--- config.mk ---
export PLATFORM = asap7
export DESIGN_NAME = load_store_queue
export DESIGN_NICKNAME = d
export VERILOG_FILES = /design/src/rtl/load_store_queue_pkg.sv /design/src/rtl/load_store_queue_fifo_mem.sv /design/src/rtl/load_store_queue.sv
export SDC_FILE = /design/constraint.sdc
export NUM_CORES = 1
export LEC_CHECK = 0
export ABC_AREA = 1
export BUFFER_PORTS_ARGS = -buffer_cell BUFx2_ASAP7_75t_R
export CAP_MARGIN = 20
export CORE_MARGIN = 1.5
export CORE_UTILIZATION = 50
export CORNER = TC
export CTS_CLUSTER_SIZE = 20
export DETAILED_ROUTE_END_ITERATION = 7
export GPL_TIMING_DRIVEN = 0
export PLACE_DENSITY = 0.67
export SYNTH_ARGS = -nofsm -noshare
export SYNTH_HDL_FRONTEND = slang
export SYNTH_SLANG_ARGS = --single-unit
--- constraint.sdc ---
# times in ps, capacitances in fF
create_clock -name CLK -period 720 [get_ports CLK]
set_clock_uncertainty 20 [all_clocks]
set_input_delay 36 -clock CLK [delete_from_list [all_inputs] [get_ports CLK]]
set_output_delay 36 -clock CLK [all_outputs]
set_load 1 [all_outputs]
--- src/rtl/load_store_queue_pkg.sv ---
// Shared types and field widths for the load/store queue.
package load_store_queue_pkg;

  typedef enum logic [1:0] {
    IDLE    = 2'd0,
    LD_WAIT = 2'd1,
    ST_WAIT = 2'd2,
    LD_DROP = 2'd3
  } lsq_state_e;

  localparam int ADDR_W = 32;
  localparam int DATA_W = 32;
  localparam int DEST_W = 6;

  // Entry packing, LSB first: type(1) | rob | addr | data | dest
  localparam int TYPE_OFS = 0;
  localparam int ROB_OFS  = 1;

  function automatic int entry_w(input int robw);
    return 1 + robw + ADDR_W + DATA_W + DEST_W;
  endfunction

endpackage

--- src/rtl/load_store_queue_fifo_mem.sv ---
// Entry storage: one write port at the tail, async read at the head.
module lsq_fifo_mem #(
  parameter int DEPTH = 8,
  parameter int PTRW  = 3,
  parameter int W     = 77
) (
  input  logic            CLK,
  input  logic            we,
  input  logic [PTRW-1:0] waddr,
  input  logic [W-1:0]    wdata,
  input  logic [PTRW-1:0] raddr,
  output logic [W-1:0]    rdata
);

  logic [W-1:0] mem [DEPTH];

  // Write the enqueued entry into the tail slot.
  always_ff @(posedge CLK) begin
    if (we) mem[waddr] <= wdata;
  end

  assign rdata = mem[raddr];

endmodule

--- src/rtl/load_store_queue.sv ---
// In-order load/store queue: enqueue from Execute, one outstanding memory
// access at a time, load results forwarded back, stores issued only at commit.
module load_store_queue
  import load_store_queue_pkg::*;
#(
  parameter int ROBWIDTH = 6,
  parameter int DEPTH    = 8,
  parameter int PTRW     = 3
) (
  input  logic                CLK,
  input  logic                RESET,
  input  logic                FREEZE,
  input  logic                flush,
  input  logic                enq_valid,
  input  logic                enq_is_load,
  input  logic [ROBWIDTH-1:0] enq_rob,
  input  logic [ADDR_W-1:0]   enq_addr,
  input  logic [DATA_W-1:0]   enq_wdata,
  input  logic [DEST_W-1:0]   enq_dest,
  input  logic                commit_valid,
  input  logic [ROBWIDTH-1:0] commit_rob,
  output logic                mem_req,
  output logic                mem_we,
  output logic [ADDR_W-1:0]   mem_addr,
  output logic [DATA_W-1:0]   mem_wdata,
  input  logic                mem_ack,
  input  logic [DATA_W-1:0]   mem_rdata,
  output logic [DATA_W-1:0]   LS_fwd_data_COM,
  output logic [DEST_W-1:0]   LS_fwd_reg_COM,
  output logic                LS_fwd_data_COM_flag,
  output logic [ROBWIDTH-1:0] ld_rob_out,
  output logic                store_done,
  output logic [ROBWIDTH-1:0] store_done_rob,
  output logic                lsq_full,
  output logic                lsq_empty
);

  typedef struct packed {
    logic [DEST_W-1:0]   dest;
    logic [DATA_W-1:0]   data;
    logic [ADDR_W-1:0]   addr;
    logic [ROBWIDTH-1:0] rob;
    logic                is_load;
  } entry_t;

  localparam int             EW       = entry_w(ROBWIDTH);
  localparam logic [PTRW:0]  FULL_CNT = (PTRW+1)'(DEPTH);

  lsq_state_e          state, state_nxt;
  logic [PTRW-1:0]     head, tail;
  logic [PTRW:0]       count;
  entry_t              head_e, enq_e;
  logic                enq_fire, ack_ok, pop, issue_ld, issue_st;
  logic                ld_ret, st_ret, st_orphan;
  logic [ROBWIDTH-1:0] req_rob;
  logic [DEST_W-1:0]   req_dest;

  assign lsq_full  = (count == FULL_CNT);
  assign lsq_empty = (count == '0);
  assign mem_req   = (state != IDLE);
  assign ack_ok    = mem_ack & mem_req;
  assign enq_fire  = enq_valid & ~FREEZE & ~flush & ~lsq_full;
  assign enq_e     = '{dest: enq_dest, data: enq_wdata, addr: enq_addr,
                       rob: enq_rob, is_load: enq_is_load};

  lsq_fifo_mem #(.DEPTH(DEPTH), .PTRW(PTRW), .W(EW)) u_mem (
    .CLK   (CLK),
    .we    (enq_fire),
    .waddr (tail),
    .wdata (enq_e),
    .raddr (head),
    .rdata (head_e)
  );

  // State register.
  always_ff @(posedge CLK or negedge RESET) begin
    if (!RESET) state <= IDLE;
    else        state <= state_nxt;
  end

  // Next state, issue decisions and pop. A flush that lands on the same
  // edge as a load ack finishes the access and drops the data.
  always_comb begin
    state_nxt = state;
    issue_ld  = 1'b0;
    issue_st  = 1'b0;
    case (state)
      IDLE: if (!flush && !lsq_empty) begin
        if (head_e.is_load) begin
          issue_ld  = 1'b1;
          state_nxt = LD_WAIT;
        end else if (commit_valid && commit_rob == head_e.rob) begin
          issue_st  = 1'b1;
          state_nxt = ST_WAIT;
        end
      end
      LD_WAIT: if (ack_ok) state_nxt = IDLE;
               else if (flush) state_nxt = LD_DROP;
      ST_WAIT: if (ack_ok) state_nxt = IDLE;
      LD_DROP: if (ack_ok) state_nxt = IDLE;
      default: state_nxt = IDLE;
    endcase
    ld_ret = ack_ok && state == LD_WAIT && !flush;
    st_ret = ack_ok && state == ST_WAIT;
    // A store whose entry was flushed away must not pop a newer entry.
    pop    = ack_ok && !flush &&
             (state == LD_WAIT || (state == ST_WAIT && !st_orphan));
  end

  // Head/tail/count; flush wins over enqueue and pop.
  always_ff @(posedge CLK or negedge RESET) begin
    if (!RESET) begin
      head  <= '0;
      tail  <= '0;
      count <= '0;
    end else if (flush) begin
      head  <= '0;
      tail  <= '0;
      count <= '0;
    end else begin
      if (enq_fire) tail <= tail + PTRW'(1);
      if (pop)      head <= head + PTRW'(1);
      case ({enq_fire, pop})
        2'b10:   count <= count + (PTRW+1)'(1);
        2'b01:   count <= count - (PTRW+1)'(1);
        default: count <= count;
      endcase
    end
  end

  // Request fields latched at issue and held while mem_req is up.
  always_ff @(posedge CLK or negedge RESET) begin
    if (!RESET) begin
      mem_we    <= 1'b0;
      mem_addr  <= '0;
      mem_wdata <= '0;
      req_rob   <= '0;
      req_dest  <= '0;
      st_orphan <= 1'b0;
    end else begin
      if (issue_ld || issue_st) begin
        mem_we    <= issue_st;
        mem_addr  <= head_e.addr;
        mem_wdata <= head_e.data;
        req_rob   <= head_e.rob;
        req_dest  <= head_e.dest;
      end
      if (issue_st)                        st_orphan <= 1'b0;
      else if (flush && state == ST_WAIT)  st_orphan <= 1'b1;
    end
  end

  // Completion outputs: one-cycle load forward and store-done pulses.
  always_ff @(posedge CLK or negedge RESET) begin
    if (!RESET) begin
      LS_fwd_data_COM      <= '0;
      LS_fwd_reg_COM       <= '0;
      LS_fwd_data_COM_flag <= 1'b0;
      ld_rob_out           <= '0;
      store_done           <= 1'b0;
      store_done_rob       <= '0;
    end else begin
      LS_fwd_data_COM_flag <= ld_ret;
      store_done           <= st_ret;
      if (ld_ret) begin
        LS_fwd_data_COM <= mem_rdata;
        LS_fwd_reg_COM  <= req_dest;
        ld_rob_out      <= req_rob;
      end
      if (st_ret) store_done_rob <= req_rob;
    end
  end

endmodule
==> out/metrics.cfg, run 1 <==
[layout]
layout_commonest_cell = BUFx2
diodes = 0
final_area_um2 = 602.4
nNetsFinal = 4963
final_cells = 5161
drive_gt1_share_pct = 33.42
layout_common_cells = 1106 x BUFx2, 959 x AO21x1, 725 x NOR2x1, 616 x DFFHQNx1, 284 x OA21x2
postLayoutCoreUtil_pct = 59.14
syn_to_final_growth_pct = 17.77

[clock_tree]
htree_levels = 2
cts.sinks = 758
root_buffer = BUFx8
numCtsBuffers = 44
clk_latency_ps = 103
clock_path_buffers = 3
post-cts-setup-buffers = 0
path_clk_slew_ps = 16
cts_tree = done

[drt]
vias = 39040
wl_um = 13840
wl_per_cell_um = 2.682
routedLengthm2_um = 5367
drtIter0Drc = 740
wl_m4_um = 1651
dr.pass1.iters = 4
antenna_left = 0
route.m3.wl_um = 6521
route.detailed.drc = 0
vias_per_cell = 7.565

[timing]
holdWs_ps = 5.409
maxSlewHeadroom_pct = 49.57
setup_viol = 0
slew_viol_final = 0
rsz0062_at_grt = false
worstMarginPinSlew_ps = 161.4
period_share_pct = 69.96
layout_setup_ws_ps = 216.3
period_needed_ps = 503.7
setup_tns_ps = 0
fmax_mhz = 1985
finalHoldViolCount = 0

[synthesis]
ys_seq_elements = 758
syn_inst = 3844
syn_area_um2 = 511.5
syn_avg_cell_area_um2 = 0.1331
ys_seq_area_share_pct = 45.64
synth_warnings = 1
synth_cell_type_count = 26

[placement]
dp_hpwl_um = 9439
port_buffers = 241
dp_cells = 4525
place_area_um2 = 545.1
globalplace.congestion = 0.5999
pre_cts_ws_ps = 241.6

[setup_path]
worstSetupStartpointType = flip-flop
cp-end-kind = flip-flop
path_buf_inv = 4
crit_path_cell_trace = AND3x1 -> INVx1 -> OAI21x1 -> NOR2x1 -> NAND2x1 -> NOR2x1 -> BUFx2 -> BUFx2 -> AO21x1 -> BUFx2
crit_start = count[0]
critPathKind = flip-flop to flip-flop
r2r_start = count[0]
r2r-end = u_mem.mem[3][56]
max_stage_delay_ps = 73
crit_end = u_mem.mem[3][56]
crit_cells = 10
critPathMaxFanout = 10
reg2reg_slack_ps = 216
ff2ff_path_depth = 10
path_delay_family = simple AND/OR/NAND/NOR gates
arrival_ps = 577
cp_slowest_cell = DFFASRHQNx1
crit_top_cell = BUFx2
critical_path_required_ps = 793

[die]
start_util_pct = 50.22
core_mm2 = 0.001019
die_h_um = 34.98
die_area_mm2 = 0.001224
io_pins = 242
die_x_um = 34.98
row_count = 118

[hold_path]
hold_class = input pin to async pin

[power]
power_leakage_nw = 536.7
fin_total_pwr_mw = 3.973
power.density_mw_per_mm2 = 6595
vdd_drop_max_mv = 3.048

[job]
maxCapViolations = 0

[global_route]
grt_usage_pct = 13.17
grt_pass1_wl_um = 20290
grt_overflow = 0
grt_max_degree = 49
grt_pass1_vias = 34520

[outcome]
status = completed

## worst min-delay path: stages
cell and delay (ps):
BUFx2 13, BUFx2 15, BUFx2 15, BUFx4 22
BUFx2 61
## state kept, by name (all words and copies together) (netlist names), 2 cells and up
name             cells
mem_wdata           32
tail                 3
count                4
head                 3
ld_rob_out           6
LS_fwd_reg_COM       6
req_rob              6
mem_addr            32
state                2
req_dest             6
LS_fwd_data_COM     32
u_mem.mem          616
store_done_rob       6
## kinds of logic (layout without fill, tap and decap cells)
kind of cell    count (synthesis)  in the layout  synth area share, %
compound gates               1480           1480                27.89
simple gates                 1107           1107                20.17
flops                         758            758                45.64
buf+inv                       493           1373                6.120
xor+xnor                        4              4               0.1254
fa+ha+maj                       1              1              0.03991
other cells                     1            142             0.008552
## Yosys cell counts (all sizes together)
cell type	number	area share (%)
OR3	2	0.034
OAI21	132	3.0
AOI21	32	0.73
XOR2	3	0.094
OA21	284	5.7
AND3	13	0.22
OR2	71	1.2
INV	189	1.6
NAND3	86	2.7
DFFASRHQN	142	11
DFFHQN	616	35
BUF	304	4.5
XNOR2	1	0.031
NOR2	725	12
OAI22	73	2.1
NAND2	126	2.2
AO21	959	16
TIEHI	1	0.0086
FA	1	0.040
NOR3	1	0.031
AND2	83	1.4
## per-layer routing
layer  global-route usage, %  up-vias
M2                     32.29    21660
M7                         0        -
M4                     3.666      265
M3                     26.36     2554
M6                         0        0
M5                     1.989        4
M1                         -    14560
## layout make-up
type	count	area, µm²
multi-input cells	2592	246.7
repair buffers	809	59.98
clock buffers	68	15.94
flip-flops and latches	758	233.5
fillers	5501	416.1
tie cells	142	6.211
well taps	296	8.631
clock inverters	3	0.1750
plain buffers	304	23.02
inverters	189	8.281
## power by group
| part | internal, mW | leakage, nW | switching (mW) |
|---|---|---|---|
| clock | 0.454 | 24.4 | 0.432 |
| combinational | 0.650 | 354 | 0.644 |
| sequential | 1.64 | 158 | 0.154 |
| total | 2.74 | 537 | 1.23 |
## how the worst min path moves through the flow
stage	to	cells past startpoint
after floorplan	LS_fwd_data_COM[0]	0
after global placement	mem_we	1
after detailed placement	mem_addr[6]	1
after CTS	u_mem.mem[0][5]	5
after global routing	u_mem.mem[6][5]	5
final	mem_addr[7]	5
## timing repair
action,4_1_cts,5_1_grt
hold buffers,565,0
hold endpoints to repair,807,0
resized for setup,0,0
Power figures use the tool's default switching activity.
==> run 2, diff against run 1 <==
- clock period: 720 -> 515 ps (I/O delays scaled with it)
==> out/metrics.cfg, run 2 (synthesized netlist as in run 1, its figures left out) <==
[setup_path]
worstSetupStartpointType = flip-flop
critPathMaxFanout = 10  ; unchanged
cp-end-kind = flip-flop
critPathKind = flip-flop to flip-flop
ff2ff_path_depth = 10  ; unchanged
arrival_ps = 569  ; -7 ps
critical_path_required_ps = 587  ; -206 ps

[layout]
regMostFlops = u_mem.mem
diodes = 0  ; unchanged
syn_to_final_growth_pct = 18.55
layout_common_cells = 1161 x BUFx2, 959 x AO21x1, 725 x NOR2x1, 616 x DFFHQNx1, 284 x OA21x2
drive_gt1_share_pct = 34.17  ; +0.74 points
regArea_um2 = 233.5  ; unchanged
nNetsFinal = 5018  ; +1.1%
nFillCells = 5494  ; -0.13%
largest_register_ffs = 616  ; unchanged
layout_commonest_cell = BUFx2
multi_input_area_um2 = 246.7  ; unchanged

[global_route]
grt_pass1_wl_um = 20350  ; +0.30%
grt_usage_pct = 13.19  ; +0.019 points
grt_overflow = 0  ; unchanged
grt_pass1_vias = 34750  ; +0.66%
grt_max_degree = 49  ; unchanged

[drt]
dr.pass1.iters = 6  ; +2
drtIter0Drc = 706  ; -4.6%
vias_per_cell = 7.504  ; -0.81%
wl_per_cell_um = 2.656  ; -0.96%
antenna_left = 0  ; unchanged
route.detailed.drc = 0  ; unchanged
wl_um = 13850  ; about the same
vias = 39140  ; +0.25%

[power]
power.density_mw_per_mm2 = 9172  ; +39%
vdd_drop_max_mv = 4.260  ; +40%
fin_total_pwr_mw = 5.562  ; +40%
power_leakage_nw = 540.6  ; +0.73%

[timing]
maxSlewHeadroom_pct = 45.37  ; -4.2 points
period_share_pct = 96.58  ; +27 points
setup_viol = 0  ; unchanged
rsz0062_at_grt = false
period_needed_ps = 497.4  ; -6.313 ps
setup_tns_ps = 0  ; unchanged
slew_viol_final = 0  ; unchanged
fmax_mhz = 2010  ; +1.3%
worstMarginPinSlew_ps = 174.8  ; +13.45 ps
finalHoldViolCount = 0  ; unchanged

[clock_tree]
path_clk_slew_ps = 16  ; about the same
clock_path_buffers = 3  ; unchanged
clk_latency_ps = 103  ; about the same
postCtsResizedCells = 0  ; unchanged
root_buffer = BUFx8
ctsHoldBuffers = 620  ; +9.7%
numCtsBuffers = 44  ; unchanged
post-cts-setup-buffers = 0  ; unchanged
htree_levels = 2  ; unchanged
cts_tree = done
cts.sinks = 758  ; unchanged

[job]
maxCapViolations = 0  ; unchanged

[die]
row_count = 118  ; unchanged
start_util_pct = 50.22  ; unchanged
die_h_um = 34.98  ; unchanged
die_area_mm2 = 0.001224  ; unchanged
core_mm2 = 0.001019  ; unchanged
die_x_um = 34.98  ; unchanged
io_pins = 242  ; unchanged

[placement]
globalplace.congestion = 0.5999  ; unchanged
dp_hpwl_um = 9439  ; unchanged
port_buffers = 241  ; unchanged

[hold_path]
min_path_cells = 6
hold_class = input pin to flip-flop

[outcome]
status = completed

## run 2: cell type report
class,count,area share (%)
buffer,304,3.797
clock buffer,68,2.628
tie,142,1.024
timing repair buffer,864,10.55
sequential,758,38.50
clock inverter,3,0.02885
inverter,189,1.366
tap,296,1.423
multi-input combinational,2592,40.68
## run 2: path summary, 6_finish.rpt
check                           slack [ps]          start               end
worst min-delay path                     8   enq_addr[19]  u_mem.mem[7][26]
max in group asynchronous              315          RESET      mem_wdata[6]
worst max register to register          18       count[0]  u_mem.mem[3][56]
worst min register to register          46  mem_wdata[23]     mem_wdata[23]
min in group asynchronous               11          RESET       mem_addr[6]
worst max-delay path                    18       count[0]  u_mem.mem[3][56]
## run 2: report_power, final
group	leakage (nW)	internal [mW]	switching [mW]	total, mW
sequential	158	2.29	0.216	2.50
combinational	358	0.915	0.902	1.82
clock	24.4	0.635	0.604	1.24
total	541	3.84	1.72	5.56
## run 2: worst max-delay path: stages (launching register included)
cell and delay [ps]:
DFFASRHQNx1 73, AND3x1 46, INVx1 15, OAI21x1 32, NOR2x1 30, NAND2x1 32, NOR2x1 65, BUFx2 66
BUFx2 49, AO21x1 28, BUFx2 19
## run 2: layer usage
metal / up-vias / routed length, µm / GRT usage (%)
M1: 14670 / - / -
M2: 21620 / 5331 / 32.35
M3: 2585 / 6532 / 26.38
M4: 257 / 1686 / 3.691
M5: 4 / 301 / 1.996
M6: 2 / 0 / 0
M7: - / 0 / 0
## run 2: through the flow
stage | worst slack, ps | std cells | hold WS [ps] | area (µm²) | utilization (%)
6_report | 17.60 | 5216 | 7.523 | 606.4 | 59.54
4_1_cts | 27.57 | 5216 | 0.1388 | 606.4 | 59.54
3_3_place_gp | 38.89 | 4522 | 30.62 | 543.8 | 53.40
3_5_place_dp | 36.60 | 4525 | 24.53 | 545.1 | 53.52
5_1_grt | 8.852 | 5216 | 1.430 | 606.4 | 59.54
2_1_floorplan | 111.5 | 3985 | -15.41 | 517.6 | -
